==> src/rtl/range_stats_tracker_if.sv <==
// Sample/readout bundle for range_stats_tracker.
// master: the sample source / readout consumer; slave: the tracker itself.
// The sum signal exists only when RANGE_SUM_EN is defined.
interface range_stats_tracker_if #(
    parameter int WIDTH = 16,
    parameter int CNT_W = 8
);
    logic [WIDTH-1:0]       data_in;
    logic                   data_valid;
    logic                   go;
    logic                   finish;
    logic [WIDTH-1:0]       range;
    logic [WIDTH-1:0]       min_out;
    logic [WIDTH-1:0]       max_out;
    logic [CNT_W-1:0]       count;
    logic                   result_valid;
    logic                   busy;
    logic                   error;
    logic [1:0]             err_code;
`ifdef RANGE_SUM_EN
    logic [WIDTH+CNT_W-1:0] sum;
`endif

    modport master (
`ifdef RANGE_SUM_EN
        input  sum,
`endif
        output data_in, data_valid, go, finish,
        input  range, min_out, max_out, count, result_valid, busy, error, err_code
    );

    modport slave (
`ifdef RANGE_SUM_EN
        output sum,
`endif
        input  data_in, data_valid, go, finish,
        output range, min_out, max_out, count, result_valid, busy, error, err_code
    );
endinterface

==> src/rtl/range_stats_tracker.sv <==
// Framed-stream statistics: min, max, range and saturating sample count over the
// qualified samples between go and finish, latched into holding registers when a
// non-empty frame closes. Signed or unsigned compare selected by SIGNED.
// Optional feature: define RANGE_SUM_EN to add the latched wrap-around sample sum.
module range_stats_tracker #(
    parameter int WIDTH  = 16,
    parameter int CNT_W  = 8,
    parameter bit SIGNED = 1'b0
) (
    input  logic                  clock,
    input  logic                  reset,
    range_stats_tracker_if.slave  bus
);

    typedef enum logic [1:0] {
        IDLE      = 2'd0,
        RECEIVING = 2'd1,
        DONE      = 2'd2,
        ERROR     = 2'd3
    } state_t;

    state_t state_reg, state_next;

    // Running (in-frame) statistics
    logic [WIDTH-1:0] run_min_reg, run_min_next;
    logic [WIDTH-1:0] run_max_reg, run_max_next;
    logic [CNT_W-1:0] run_cnt_reg, run_cnt_next;
    logic [CNT_W-1:0] cnt_inc;

    // Latched results of the last good frame
    logic [WIDTH-1:0] range_reg, min_reg, max_reg;
    logic [CNT_W-1:0] count_reg;
    logic [1:0]       err_code_reg, err_code_next;
    logic             latch_en;

    // Control decode
    logic open_frame;   // go without finish: start or restart a frame
    logic go_and_fin;   // illegal combination
    logic accept_run;   // in-frame sample (not the opening one)
    logic lt_min, gt_max;

    assign open_frame = bus.go & ~bus.finish;
    assign go_and_fin = bus.go & bus.finish;
    assign accept_run = (state_reg == RECEIVING) && bus.data_valid && !bus.go;

    // Strict comparators; equal samples never move a bound
    generate
        if (SIGNED) begin : g_signed_cmp
            assign lt_min = $signed(bus.data_in) < $signed(run_min_reg);
            assign gt_max = $signed(bus.data_in) > $signed(run_max_reg);
        end else begin : g_unsigned_cmp
            assign lt_min = bus.data_in < run_min_reg;
            assign gt_max = bus.data_in > run_max_reg;
        end
    endgenerate

    // Counter holds at all-ones instead of wrapping
    assign cnt_inc = (run_cnt_reg == {CNT_W{1'b1}}) ? run_cnt_reg : run_cnt_reg + 1'b1;

    // Next running min/max/count, including the sample of the current cycle
    always_comb begin
        run_min_next = run_min_reg;
        run_max_next = run_max_reg;
        run_cnt_next = run_cnt_reg;
        if (open_frame) begin
            run_min_next = bus.data_in;
            run_max_next = bus.data_in;
            run_cnt_next = bus.data_valid ? {{(CNT_W-1){1'b0}}, 1'b1} : {CNT_W{1'b0}};
        end else if (accept_run) begin
            if (run_cnt_reg == {CNT_W{1'b0}}) begin
                // first sample of a frame opened without data
                run_min_next = bus.data_in;
                run_max_next = bus.data_in;
            end else begin
                if (lt_min) run_min_next = bus.data_in;
                if (gt_max) run_max_next = bus.data_in;
            end
            run_cnt_next = cnt_inc;
        end
    end

    // Next state, error code and latch strobe
    always_comb begin
        state_next    = state_reg;
        err_code_next = err_code_reg;
        latch_en      = 1'b0;
        case (state_reg)
            ERROR: begin
                // go&finish and finish alone both hold ERROR with the code unchanged
                if (open_frame) begin
                    state_next    = RECEIVING;
                    err_code_next = 2'd0;
                end
            end
            RECEIVING: begin
                if (go_and_fin) begin
                    state_next    = ERROR;
                    err_code_next = 2'd1;
                end else if (open_frame) begin
                    state_next    = RECEIVING;
                    err_code_next = 2'd0;
                end else if (bus.finish) begin
                    if (run_cnt_next != {CNT_W{1'b0}}) begin
                        state_next = DONE;
                        latch_en   = 1'b1;
                    end else begin
                        state_next    = ERROR;
                        err_code_next = 2'd3;
                    end
                end
            end
            default: begin  // IDLE, DONE
                if (go_and_fin) begin
                    state_next    = ERROR;
                    err_code_next = 2'd1;
                end else if (open_frame) begin
                    state_next    = RECEIVING;
                    err_code_next = 2'd0;
                end else if (bus.finish) begin
                    state_next    = ERROR;
                    err_code_next = 2'd2;
                end
            end
        endcase
    end

    // State and error code registers
    always_ff @(posedge clock or posedge reset) begin
        if (reset) begin
            state_reg    <= IDLE;
            err_code_reg <= 2'd0;
        end else begin
            state_reg    <= state_next;
            err_code_reg <= err_code_next;
        end
    end

    // Running statistics registers; reset aborts any frame in progress
    always_ff @(posedge clock or posedge reset) begin
        if (reset) begin
            run_min_reg <= '0;
            run_max_reg <= '0;
            run_cnt_reg <= '0;
        end else begin
            run_min_reg <= run_min_next;
            run_max_reg <= run_max_next;
            run_cnt_reg <= run_cnt_next;
        end
    end

    // Holding registers, written only on a good frame close
    always_ff @(posedge clock or posedge reset) begin
        if (reset) begin
            range_reg <= '0;
            min_reg   <= '0;
            max_reg   <= '0;
            count_reg <= '0;
        end else if (latch_en) begin
            range_reg <= run_max_next - run_min_next;
            min_reg   <= run_min_next;
            max_reg   <= run_max_next;
            count_reg <= run_cnt_next;
        end
    end

`ifdef RANGE_SUM_EN
    localparam int SUM_W = WIDTH + CNT_W;

    logic [SUM_W-1:0] sample_ext;
    logic [SUM_W-1:0] run_sum_reg, run_sum_next, sum_reg;

    assign sample_ext = SIGNED ? {{CNT_W{bus.data_in[WIDTH-1]}}, bus.data_in}
                               : {{CNT_W{1'b0}}, bus.data_in};

    // Running sum follows the same acceptance rules as the count, wrapping freely
    always_comb begin
        run_sum_next = run_sum_reg;
        if (open_frame) begin
            run_sum_next = bus.data_valid ? sample_ext : {SUM_W{1'b0}};
        end else if (accept_run) begin
            run_sum_next = run_sum_reg + sample_ext;
        end
    end

    // Running and latched sum registers
    always_ff @(posedge clock or posedge reset) begin
        if (reset) begin
            run_sum_reg <= '0;
            sum_reg     <= '0;
        end else begin
            run_sum_reg <= run_sum_next;
            if (latch_en) sum_reg <= run_sum_next;
        end
    end

    assign bus.sum = sum_reg;
`endif

    assign bus.range        = range_reg;
    assign bus.min_out      = min_reg;
    assign bus.max_out      = max_reg;
    assign bus.count        = count_reg;
    assign bus.result_valid = (state_reg == DONE);
    assign bus.busy         = (state_reg == RECEIVING);
    assign bus.error        = (state_reg == ERROR);
    assign bus.err_code     = err_code_reg;

endmodule

==> src/flat_wrapper.sv <==
// flat-port wrapper written by rule: the top's interface ports become plain ports
module range_stats_tracker_flat 
#(
    parameter int WIDTH  = 16,
    parameter int CNT_W  = 8,
    parameter bit SIGNED = 1'b0
)
  (clock, reset, bus_data_in, bus_data_valid, bus_go, bus_finish, bus_range, bus_min_out, bus_max_out, bus_count, bus_result_valid, bus_busy, bus_error, bus_err_code);
  range_stats_tracker_if #(.WIDTH(WIDTH), .CNT_W(CNT_W)) bus_i ();
  input  logic clock;
  input  logic reset;
  input wire logic [$bits(bus_i.data_in)-1:0] bus_data_in;
  input wire logic [$bits(bus_i.data_valid)-1:0] bus_data_valid;
  input wire logic [$bits(bus_i.go)-1:0] bus_go;
  input wire logic [$bits(bus_i.finish)-1:0] bus_finish;
  output wire logic [$bits(bus_i.range)-1:0] bus_range;
  output wire logic [$bits(bus_i.min_out)-1:0] bus_min_out;
  output wire logic [$bits(bus_i.max_out)-1:0] bus_max_out;
  output wire logic [$bits(bus_i.count)-1:0] bus_count;
  output wire logic [$bits(bus_i.result_valid)-1:0] bus_result_valid;
  output wire logic [$bits(bus_i.busy)-1:0] bus_busy;
  output wire logic [$bits(bus_i.error)-1:0] bus_error;
  output wire logic [$bits(bus_i.err_code)-1:0] bus_err_code;
  assign bus_i.data_in = bus_data_in;
  assign bus_i.data_valid = bus_data_valid;
  assign bus_i.go = bus_go;
  assign bus_i.finish = bus_finish;
  assign bus_range = bus_i.range;
  assign bus_min_out = bus_i.min_out;
  assign bus_max_out = bus_i.max_out;
  assign bus_count = bus_i.count;
  assign bus_result_valid = bus_i.result_valid;
  assign bus_busy = bus_i.busy;
  assign bus_error = bus_i.error;
  assign bus_err_code = bus_i.err_code;
  range_stats_tracker #(.WIDTH(WIDTH), .CNT_W(CNT_W), .SIGNED(SIGNED)) u_core (.clock(clock), .reset(reset), .bus(bus_i));
endmodule
==> config.mk <==
export PLATFORM = asap7
export DESIGN_NAME = range_stats_tracker_flat
export DESIGN_NICKNAME = d
export VERILOG_FILES = /design/src/rtl/range_stats_tracker_if.sv /design/src/rtl/range_stats_tracker.sv /design/src/flat_wrapper.sv
export SDC_FILE = /design/constraint.sdc
export NUM_CORES = 1
export LEC_CHECK = 0
export BUFFER_PORTS_ARGS = -buffer_cell BUFx3_ASAP7_75t_R
export CAP_MARGIN = 20
export CORE_ASPECT_RATIO = 1.75
export CORE_MARGIN = 1
export CORE_UTILIZATION = 45
export CORNER = WC
export CTS_CLUSTER_SIZE = 28
export DETAILED_ROUTE_END_ITERATION = 7
export MAX_ROUTING_LAYER = M5
export PLACE_DENSITY = 0.73
export SLEW_MARGIN = 0
export SYNTH_ARGS = -nofsm -noshare
export SYNTH_HDL_FRONTEND = slang
export SYNTH_SLANG_ARGS = --single-unit
==> constraint.sdc <==
# times in ps, capacitances in fF
create_clock -name clock -period 1210 [get_ports clock]
set_clock_uncertainty 10 [all_clocks]
set_input_delay 121 -clock clock [delete_from_list [all_inputs] [get_ports clock]]
set_output_delay 121 -clock clock [all_outputs]
set_load 2 [all_outputs]
* Yosys cells after proc, flatten, opt, wreduce, memory -nomap -nowiden
Cells that the tools add are included.
W data, S select, Z words.
** Operators by class
- $add $sub $neg :: 2
- Multipliers :: 0
- Divide/modulo/power cells :: 0
- $lt $le $gt $ge :: 2
- Eq/ne operators :: 6
- Shift operators :: 0
- Multiplexer cells :: 35
- Bitwise operators :: 3
- Reductions and logical operators :: 8
** Operators with widths (count)
- $mux W16 :: 8
- $mux W2 :: 15
- $mux W8 :: 3
- $gt A16 B16 Y1 :: 1
- $lt A16 B16 Y1 :: 1
- $sub A16 B16 Y16 :: 1
- $add A8 B1 Y8 const B :: 1
- $eq A8 B8 Y1 const B :: 1
- $logic_not A8 Y1 :: 1
- $pmux W2 S2 :: 2
- $reduce_bool A8 Y1 :: 1
- $mux W1 :: 7
- $eq A2 B2 Y1 const B :: 2
- $ne A4 B2 Y1 const B :: 1
- $reduce_and A3 Y1 :: 1
- $reduce_bool A3 Y1 :: 1
- $and A1 B1 Y1 :: 2
- $eq A2 B1 Y1 const B :: 1
- $logic_and A1 B1 Y1 :: 2
- $ne A2 B1 Y1 const B :: 1
- $reduce_and A2 Y1 :: 1
- $logic_not A1 Y1 :: 1
- $not A1 Y1 :: 1
** Word-level totals
- Register bits after elaboration :: 100
- Latch bits :: 0
- Memory bits (writable) :: 0
- Memory bits (read-only) :: 0
- Input port bits :: 21
- Output and inout port bits :: 61
- Word-level logic and storage cells :: 65
- Memories kept :: 0

* Depth between registers and ports, before layout
Gate-level depths: netlist of run 1.
- Word-level depth :: 11
- Gate-level depth with buffers :: 19
- Depth with buffers taken out :: 14

* Least setup slack after synthesis of run 1
OpenSTA, ideal clock, no wires.
- Path type :: input to register
- Start :: in bus_data_in[7]
- End :: reg u_core.range_reg[14] (netlist: u_core.bus.range[14])
- Library setup time :: 32.4 ps
- Data arrival time :: 889.8 ps
- Data required time :: 1167.6 ps
- Setup slack :: 277.8 ps
- Cell stages on the path :: 19
- Buffers on the path :: 5
- Cells stage by stage :: BUFx6f OA211x2 AO21x1 AO221x1 OA211x2 BUFx6f BUFx2 OA211x2 AO21x1 BUFx3 AND2x2 FAx1 MAJx2 AND4x2 OA211x2 AO21x2 AO221x1 OA211x2 BUFx6f
** Between the ends
- Cells in the longest elaborated chain, start to end :: 6
- Elaborated cells between the ends (all ways) :: 11
- Classes of those cells :: add/sub: 1; order compare: 2; mux: 8
** Ends and longest elaborated chain
- from (decl) :: line flat_wrapper.sv:12 : input wire logic [$bits(bus_i.data_in)-1:0] bus_data_in;
- $lt A16 B16 Y1 :: line range_stats_tracker.sv:52 : assign lt_min = bus.data_in < run_min_reg;
- $mux W16 :: line range_stats_tracker.sv:75 : if (lt_min) run_min_next = bus.data_in;
- $mux W16 :: line range_stats_tracker.sv:70 : if (run_cnt_reg == {CNT_W{1'b0}}) begin
- $mux W16 :: line range_stats_tracker.sv:69 : end else if (accept_run) begin
- $mux W16 :: line range_stats_tracker.sv:65 : if (open_frame) begin
- via u_core.run_min_next[0] :: line range_stats_tracker.sv:25 : logic [WIDTH-1:0] run_min_reg, run_min_next;
- $sub A16 B16 Y16 :: line range_stats_tracker.sv:159 : range_reg <= run_max_next - run_min_next;
- to (signal assigned) :: line range_stats_tracker.sv:159
- to (decl) :: line range_stats_tracker.sv:31 : logic [WIDTH-1:0] range_reg, min_reg, max_reg;
The timed path passes the listed nets, and every way through them passes these cells.
A chain may end at the register's enable or synchronous reset.

* Worst setup path after layout of run 1
- Start :: reg u_core.run_max_reg[7]
- End :: reg u_core.range_reg[14] (netlist: u_core.bus.range[14])
** Between the ends
- Cells in the longest elaborated chain, start to end :: 6
** Ends and longest elaborated chain
- from (decl) :: line range_stats_tracker.sv:26 : logic [WIDTH-1:0] run_max_reg, run_max_next;
- from (signal assigned) :: line range_stats_tracker.sv:146 : run_max_reg <= run_max_next;
- $gt A16 B16 Y1 :: line range_stats_tracker.sv:53 : assign gt_max = bus.data_in > run_max_reg;
- $mux W16 :: line range_stats_tracker.sv:76 : if (gt_max) run_max_next = bus.data_in;
- $mux W16 :: line range_stats_tracker.sv:70
- $mux W16 (*) :: line range_stats_tracker.sv:69
- $mux W16 (*) :: line range_stats_tracker.sv:65
- $sub A16 B16 Y16 (*) :: line range_stats_tracker.sv:159
Mark *: on every way between the ends. The rest lies on a longest branch, timed or not.

==> run summary, run 1 <==
Netlist area before placement: 98.44 sq um
Max-cap violations: 0
Outcome: complete, no violations
CTS buffer count: 9
Final worst path period share: 80.08%
Startpoint type of the worst setup path: flip-flop
PD cells: 3419 nW/um^2
Leading area contributor after synthesis: DFFASRHQNx1
Gr usage total: 12.71%
Ranking of synthesized cells by area: DFFASRHQNx1 (39%), OA21x2 (5.2%), AO21x1 (4.4%)
# setup viols final: 0
M2 Routed Length: 685 um
Hold Vio Cnt, Final: 0
Area of the die: 284.2 sq um
TritonCTS clock tree: done
Max Clock Freq: 1032 MHz
First-pass GRT wire length: 3.437 mm
I/O Buffers: 81
Routed Antenna Nets: 0
Reg clk slew, reported paths: 43 ps
Via count: 6840
Height of the chip: 21.57 um
Setup slack, reg-to-reg: 241 ps
DRT iter0 DRCs: 200
Vias in the first global route: 6462
Synthesized flop and latch total: 100
Resized Gates After CTS: 0
Post-synthesis xor/xnor area fraction: 7.257%
Largest net degree at the start of global routing: 57
Die Width: 13.18 um
Critical path class: flip-flop to flip-flop
First-pass DRT Iterations: 4
Tmin final: 968.9 ps
I/O pin count: 82
CP Capture Type: flip-flop
Register-to-Register Path Depth: 14
# rows: 72
Post-synthesis compound-gate area fraction: 25.70%
Worst path cell trace: XOR2x2 -> AND5x1 -> OA21x2 -> OAI21x1 -> AO21x2 -> AO21x1 -> AND2x2 -> FAx1 -> MAJx2 -> AND4x2 -> OA211x2 -> AO21x2 -> AO221x1 -> OA211x2
Worst Path Buf+Inv: 0
Gr ovfl total: 0
Area Overhead vs Synth: 13.66%
Clock root buffer: BUFx4
Worst EP required: 1275 ps
Top-area cell type share of the netlist area: 38.51%
Via/cell ratio: 6.820
Layout cell share with drive strength beyond 1: 37.37%
Max Slew Vio Count: 0
Relative slew slack: 22.68%
Worst r2r dst: u_core.bus.range[14]
IR drop worst, VDD: 1.621 mV
Routed wire length: 2.233 mm
Synthesized area per cell: 0.1392 sq um
Post-CTS Setup Bufs: 0
RSZ-0062 raised after global routing: false
M4 WL: 122 um
Post-synthesis simple-gate area fraction: 17.25%
Post-CTS Hold Buffers: 0
CP delay by family, top: compound AO/OA/AOI/OAI gates
Commonest cells post-synth: DFFASRHQNx1 (100), INVx1 (96), OA21x2 (50)
Crit path to: u_core.bus.range[14]
CP max-delay cell: DFFASRHQNx1
Main combinational cell family by area after synthesis: compound AO/OA/AOI/OAI gates
Total power: 382.5 uW
Ys async rst share: 100.0%
R2R Path Start: u_core.run_max_reg[7]
Synth Warn #: 1
Largest fanout on the critical path: 19
Post-synthesis adder-cell area fraction: 1.940%
DR DRC count: 0
Effective utilization at floorplan: 45.52%
Worst min path class: input pin to flip-flop
CP Launch Point: u_core.run_max_reg[7]
CP arrival: 1034 ps
Final net count: 876
Stages on worst setup path: 14
Leakage: 1.022 uW
Netlist cell types: 44
Sequential element share of the synthesized area: 38.51%
# clock sinks: 100
Mapped Cells: 707
M3 routed WL: 1.349 mm
Clock Path Buffers: 2
# diodes: 0
Setup_tns: 0 ps
Core area: 216.3 sq um
RD Place Congestion: 0.6511
Tightest Pin Transition: 247.4 ps
DP Wirelength: 1.739 mm
Ys flop type: DFFASRHQNx1
Most frequent cell after synthesis: DFFASRHQNx1
Crit-path max cell delay: 132 ps
Worst-Skew Late Latency: 103 ps
H-Tree Depth: 3
Routed len/inst: 2.226 um
==> how the worst min path moves through the flow <==
| stage | start | slack (ps) | endpoint | cells past startpoint |
|---|---|---|---|---|
| CTS | bus_finish | 34 | u_core.state_reg[1] | 2 |
| detailed placement | u_core.bus.count[7] | 76 | u_core.bus.count[7] | 1 |
| finish | bus_finish | 41 | u_core.state_reg[1] | 2 |
| global placement | u_core.bus.count[7] | 76 | u_core.bus.count[7] | 1 |
| global route | bus_finish | 30 | u_core.state_reg[1] | 2 |
| floorplan | u_core.bus.count[7] | 71 | u_core.bus.count[7] | 1 |
==> cells by family (layout without fill, tap and decap cells) <==
family          Yosys count  in the layout
simple gates            182            182
buf+inv                 153            206
fa+ha+maj                14             14
xor+xnor                 44             44
other cells               1            100
compound gates          213            213
flops                   100            100
==> power breakdown <==
part / switching [uW] / leakage, uW / internal (uW)
logic: 104 / 0.747 / 109
registers: 15.8 / 0.246 / 109
clock network: 26.5 / 0.0291 / 17.1
total: 147 / 1.02 / 235
==> cells in the final DEF, fill, tap and decap left out, drive strengths merged, types with 16 or more instances in the layout <==
master / n
AND2: 27
AO21: 54
AOI21: 17
AOI211: 18
BUF: 100
DFFASRHQN: 100
INV: 106
NAND2: 39
NOR2: 24
OA21: 50
OA211: 26
OAI21: 16
OR2: 37
OR3: 16
TIEHI: 100
XNOR2: 25
XOR2: 19
==> layout make-up <==
cell class | count | area, sq um
Clock buffer | 12 | 1.341
Sequential cell | 100 | 37.91
Fill cell | 1174 | 104.4
Tie cell | 100 | 4.374
Timing Repair Buffer | 88 | 7.713
Multi-Input combinational cell | 453 | 51.34
Tap cell | 144 | 4.199
Inverter | 102 | 4.622
Clock inverter | 4 | 0.3937
==> routing by layer <==
metal	part of all wire, %	up-vias	global-route usage [%]
M7	0	-	-
M2	31	3887	17.05
M5	3.4	0	2.915
M3	60	343	24.53
M1	-	2549	-
M4	5.5	61	2.215
M6	0	0	-
==> per-stage QoR <==
stage | hold slack, ps | setup slack [ps] | utilization (%) | instances | cell area [sq um]
3_5_place_dp | 76.47 | 222.2 | 50.94 | 987 | 110.2
4_1_cts | 33.83 | 245.1 | 51.74 | 1003 | 111.9
6_report | 41.49 | 241.1 | 51.74 | 1003 | 111.9
3_3_place_gp | 76.00 | 232.3 | 50.94 | 987 | 110.2
2_1_floorplan | 70.51 | 277.8 | - | 806 | 102.8
5_1_grt | 30.34 | 217.8 | 51.74 | 1003 | 111.9
==> worst register-to-register path: cells and delay by family, from the launching register on <==
kind                       cells  stage delay (ps)
and+or+nand+nor                3              172
xor gates and xnor gates       1               70
AOI/OAI and AO/OA              8              461
adders and majority gates      2               99
DFF                            1              132
Power figures use the tool's default switching activity.
==> run 2: changes to the inputs <==
clock period = 940 ps   (was 1210 ps; I/O delays follow)
==> run summary, run 2 (synthesis gave the netlist of run 1 again) <==
PD cells: 4352 nW/um^2
First-pass DRT Iterations: 4
DR DRC count: 0
CP Capture Type: flip-flop
Gr usage total: 12.64%
Max-cap violations: 0
TritonCTS clock tree: done
Post-CTS Hold Buffers: 0
Critical path class: flip-flop to flip-flop
Post-CTS Setup Bufs: 0
Worst min path class: input pin to flip-flop
Tmin final: 886.5 ps
IR drop worst, VDD: 1.835 mV
Effective utilization at floorplan: 45.52%
# setup viols final: 0
Area of the die: 284.2 sq um
Final worst path period share: 94.31%
Worst-Skew Late Latency: 100 ps
# clock sinks: 100
Clock Path Buffers: 2
Routed len/inst: 2.178 um
Max Slew Vio Count: 0
Leakage: 1.052 uW
Largest net degree at the start of global routing: 63
Resized Gates After CTS: 0
Commonest cells after routing, fill and taps aside: DFFASRHQNx1 (100), TIEHIx1 (100), INVx1 (95)
Final net count: 895
RSZ-0062 raised after global routing: false
I/O Buffers: 81
Height of the chip: 21.57 um
Fin area: 113.4 sq um
CP arrival: 949 ps
Relative slew slack: 29.01%
Vias in the first global route: 6419
I/O pin count: 82
Area Overhead vs Synth: 15.15%
Via/cell ratio: 6.651
H-Tree Depth: 3
Max Clock Freq: 1128 MHz
Hold Vio Cnt, Final: 0
# diodes: 0
Largest fanout on the critical path: 18
Tightest Pin Transition: 227.2 ps
DP Wirelength: 1.762 mm
RD Place Congestion: 0.6453
First-pass GRT wire length: 3.389 mm
# rows: 72
Die Width: 13.18 um
Final hold slack: 12.99 ps
Outcome: complete, no violations
Gr ovfl total: 0
Startpoint type of the worst setup path: flip-flop
CTS buffer count: 9
Layout cell share with drive strength beyond 1: 38.72%
Setup_tns: 0 ps
Routed wire length: 2.226 mm
Core area: 216.3 sq um
DRT iter0 DRCs: 161
Worst EP required: 1002 ps
Placed inst area: 111.7 sq um
Via count: 6797
Reg clk slew, reported paths: 43 ps
Clock root buffer: BUFx4
Routed Antenna Nets: 0
run 2: changes by cell type in the layout (fill, tap and decap cells not counted):
cell / before / now
INVx5: 1 / 0
BUFx6f: 1 / 2
INVx3: 0 / 1
INVx6: 1 / 0
BUFx2: 4 / 21
BUFx5: 0 / 2
run 2: final cells by class:
cell class	instances	area, sq um
fillers	1168	102.9
tie cells	100	4.374
multi-input cells	453	51.34
inverters	102	4.622
well taps	144	4.199
flip-flops and latches	100	37.91
clock buffers	13	1.414
clock inverters	3	0.2479
repair buffers	107	9.258
run 2: worst paths after layout:
kind,end,slack (ps),startpoint,cells after the start
setup / recovery,u_core.bus.range[11],53,u_core.state_reg[1],13
hold / removal,u_core.state_reg[1],13,bus_finish,2
setup reg to reg,u_core.bus.range[11],53,u_core.state_reg[1],13
hold reg to reg,u_core.bus.count[7],73,u_core.bus.count[7],1
max in group asynchronous,u_core.bus.min_out[8],689,reset,3
min in group asynchronous,u_core.bus.range[0],26,reset,2
run 2: report_power, final:
part | leakage, uW | internal, uW | switching (uW)
sequential | 0.246 | 140 | 19.5
combinational | 0.779 | 142 | 135
clock | 0.0272 | 21.9 | 33.0
total | 1.05 | 304 | 188
run 2: per-layer routing:
metal | vias to the layer above | GRT usage [%] | share of wire, % | routed length (um)
M1 | 2587 | - | - | -
M2 | 3840 | 16.89 | 30 | 665
M3 | 305 | 24.49 | 61 | 1357
M4 | 65 | 1.730 | 5.3 | 117
M5 | 0 | 3.303 | 3.9 | 86
M6 | 0 | - | 0 | 0
M7 | - | - | 0 | 0
run 2: critical path, stage by stage (launching register included):
cell         delay, ps
DFFASRHQNx1        113
INVx1               33
OR4x1               84
OR3x1               59
AO21x1              55
OAI21x1             67
BUFx6f              61
AO21x1              72
XNOR2x2             71
OR4x1               51
AO21x1              65
AO211x2             50
NAND3x1             28
AO31x2              33
run 2: metrics by stage:
step	cells	worst slack [ps]	power (uW)	utilization [%]
detailed placement	1006	70.05	441.5	51.65
floorplan	806	34.77	378.6	-
global route	1022	36.23	511.4	52.42
global placement	1006	68.11	440.5	51.65
CTS	1022	63.47	495.5	52.42
finish	1022	53.46	493.3	52.42
==> run 3: changes to the inputs <==
--- a/config.mk
+++ b/config.mk
@@ -7,2 +7,3 @@
 export LEC_CHECK = 0
+export ABC_AREA = 1
 export BUFFER_PORTS_ARGS = -buffer_cell BUFx3_ASAP7_75t_R
@@ -16,3 +17,3 @@
 export MAX_ROUTING_LAYER = M5
-export PLACE_DENSITY = 0.73
+export PLACE_DENSITY = 0.72
 export SLEW_MARGIN = 0
==> constraint.sdc (replaced) <==
# times in ps, capacitances in fF
create_clock -name clock -period 940 [get_ports clock]
set_clock_uncertainty 10 [all_clocks]
set_input_delay 47 -clock clock [delete_from_list [all_inputs] [get_ports clock]]
set_output_delay 47 -clock clock [all_outputs]
set_load 2 [all_outputs]
==> run summary, run 3 <==
Outcome: complete, no violations
Final worst path period share: 92.98%
Worst EP required: 1001 ps
DRT iter0 DRCs: 106
First-pass DRT Iterations: 3
First-pass GRT wire length: 3.805 mm
Clock Path Buffers: 2
Commonest non-fill, non-tap cell in the layout: INVx1
Netlist area before placement: 117.8 sq um
Layout cell share with drive strength beyond 1: 21.97%
Synthesized area per cell: 0.1207 sq um
Final net count: 1196
DP Wirelength: 1.891 mm
Largest net degree at the start of global routing: 56
Hold Path Cell Cnt: 4
Worst r2r dst: u_core.bus.range[12]
I/O pin count: 82
Tmin final: 874.0 ps
Reg clk slew, reported paths: 43 ps
Sequential element share of the synthesized area: 32.17%
Die Width: 14.23 um
CP Capture Type: flip-flop
M3 routed WL: 1.305 mm
Startpoint type of the worst setup path: flip-flop
Sw frac: 42.35%
Netlist cell types: 35
PD cells: 3593 nW/um^2
Ranking of synthesized cells by area: DFFASRHQNx1 (32%), OAI21x1 (13%), NOR2x1 (10%)
Tightest Pin Transition: 214.2 ps
H-Tree Depth: 3
Hold path endpoint: u_core.run_min_reg[9]
# diodes: 0
Commonest cells post-synth: INVx1 (184), NOR2x1 (137), OAI21x1 (130)
Core area: 257.0 sq um
Routed wire length: 2.314 mm
Largest fanout on the critical path: 17
Max Slew Vio Count: 0
Switch Pwr: 205.0 uW
Register-to-Register Path Depth: 21
# rows: 78
Routed len/inst: 1.733 um
M4 WL: 154 um
CP arrival: 935 ps
Leakage: 1.217 uW
Post-CTS Setup Bufs: 0
Worst min path class: input pin to flip-flop
Leading area contributor after synthesis: DFFASRHQNx1
Gr ovfl total: 0
Fin area: 134.7 sq um
DR DRC count: 0
Clock root buffer: BUFx4
Final Util: 52.43%
Mapped Cells: 976
Height of the chip: 23.41 um
Max Clock Freq: 1144 MHz
Area of the die: 333.1 sq um
M2 Routed Length: 798 um
Synthesized flop and latch total: 100
Worst-Skew Late Latency: 105 ps
Clk pwr share: 11.0%
Critical path class: flip-flop to flip-flop
Ys flop type: DFFASRHQNx1
Setup slack, reg-to-reg: 66 ps
Total power: 484.1 uW
Sequential Power Share: 33.8%
Ys async rst share: 100.0%
IR drop worst, VDD: 1.063 mV
Setup_tns: 0 ps
P_int: 277.9 uW
Via count: 8023
I/O Buffers: 81
Most frequent cell after synthesis: INVx1
RSZ-0062 raised after global routing: false
Commonest cells after routing, fill and taps aside: INVx1 (183), NOR2x1 (137), OAI21x1 (130)
Top-area cell type share of the netlist area: 32.17%
# setup viols final: 0
Max-cap violations: 0
# clock sinks: 100
Area Overhead vs Synth: 14.35%
Hold path start: bus_data_in[9]
R2R Path Start: u_core.run_max_reg[7]
Synth Warn #: 1
Logic pwr share: 55.2%
Routed Antenna Nets: 0
CTS buffer count: 9
Vias in the first global route: 7738
TritonCTS clock tree: done
Hold Vio Cnt, Final: 0
Via/cell ratio: 6.010
Placed inst area: 131.0 sq um
Effective utilization at floorplan: 45.85%
Gr usage total: 11.80%
Relative slew slack: 33.05%
RD Place Congestion: 0.6533
==> run 3: cell families after synthesis <==
kind of cell,Yosys count,share of synthesized area [%]
XOR/XNOR,36,4.949
flip-flops,100,32.17
adder cells (fa/ha/maj),5,0.6187
other,1,0.03712
AO/OA/AOI/OAI,257,24.02
AND/OR/NAND/NOR,341,26.97
buffers and inverters,236,11.23
==> run 3: power by group through the flow <==
stage          combinational, uW  sequential [uW]  clock, uW
6_report                     267              163       53.3
5_1_grt                      283              166       57.7
4_1_cts                      270              164       54.9
3_5_place_dp                 267              166          0
3_3_place_gp                 265              166          0
2_1_floorplan                205              163          0
==> run 3: repair_timing <==
| item | CTS | global route |
|---|---|---|
| resized for setup | 0 | 0 |
| hold buffers | 29 | 1 |
| endpoints found under the hold margin | 80 | 1 |
==> run 3: worst max path at each step <==
stage | from | to | slack (ps) | cells after the start
CTS | u_core.run_max_reg[7] | u_core.bus.range[12] | 67 | 21
floorplan | u_core.run_max_reg[7] | u_core.bus.range[10] | 152 | 21
global route | u_core.run_max_reg[7] | u_core.bus.range[12] | 30 | 21
detailed placement | u_core.run_max_reg[7] | u_core.bus.range[12] | 74 | 21
finish | u_core.run_max_reg[7] | u_core.bus.range[12] | 66 | 21
global placement | u_core.run_max_reg[7] | u_core.bus.range[12] | 84 | 21
==> run 3: per-stage QoR <==
stage | cells | worst slack (ps) | hold WS (ps)
6_report | 1335 | 66.01 | 8.695
5_1_grt | 1335 | 30.27 | 0.3054
4_1_cts | 1334 | 66.94 | 0.9025
3_5_place_dp | 1289 | 74.11 | 74.64
3_3_place_gp | 1289 | 83.83 | 73.59
2_1_floorplan | 1075 | 152.5 | 43.63
==> run 3: area by class of cell <==
class,count,area [sq um]
sequential,100,37.91
multi-input combinational,639,66.65
inverter,196,8.792
clock inverter,5,0.4374
tie,100,4.374
tap,156,4.549
timing repair buffer,128,10.88
fill,1451,122.3
clock buffer,11,1.166
==> run 3: layer usage <==
layer	global-route usage (%)	share of wire [%]	vias up
M1	-	-	3273
M2	18.58	34	4410
M3	20.50	56	294
M4	1.840	6.7	46
M5	2.729	2.4	0
M6	-	0	0
M7	-	0	-
==> run 3: worst max-delay path, cell delays in order, from the launching register on <==
cell and delay, ps:
DFFASRHQNx1 129, XOR2x2 63, NAND2x2 25, NOR2x1 34
NAND3x1 36, NOR2x2 28, INVx2 15, AOI21x1 16
OAI21x1 56, BUFx3 84, NAND2x1 39, INVx2 29
OAI21x1 19, NAND2x1 50, NAND2x1 35, NOR2x1 36
NAND2x1 27, NOR2x2 23, INVx2 14, AOI21x1 19
NOR2x1 24, OAI21x1 19
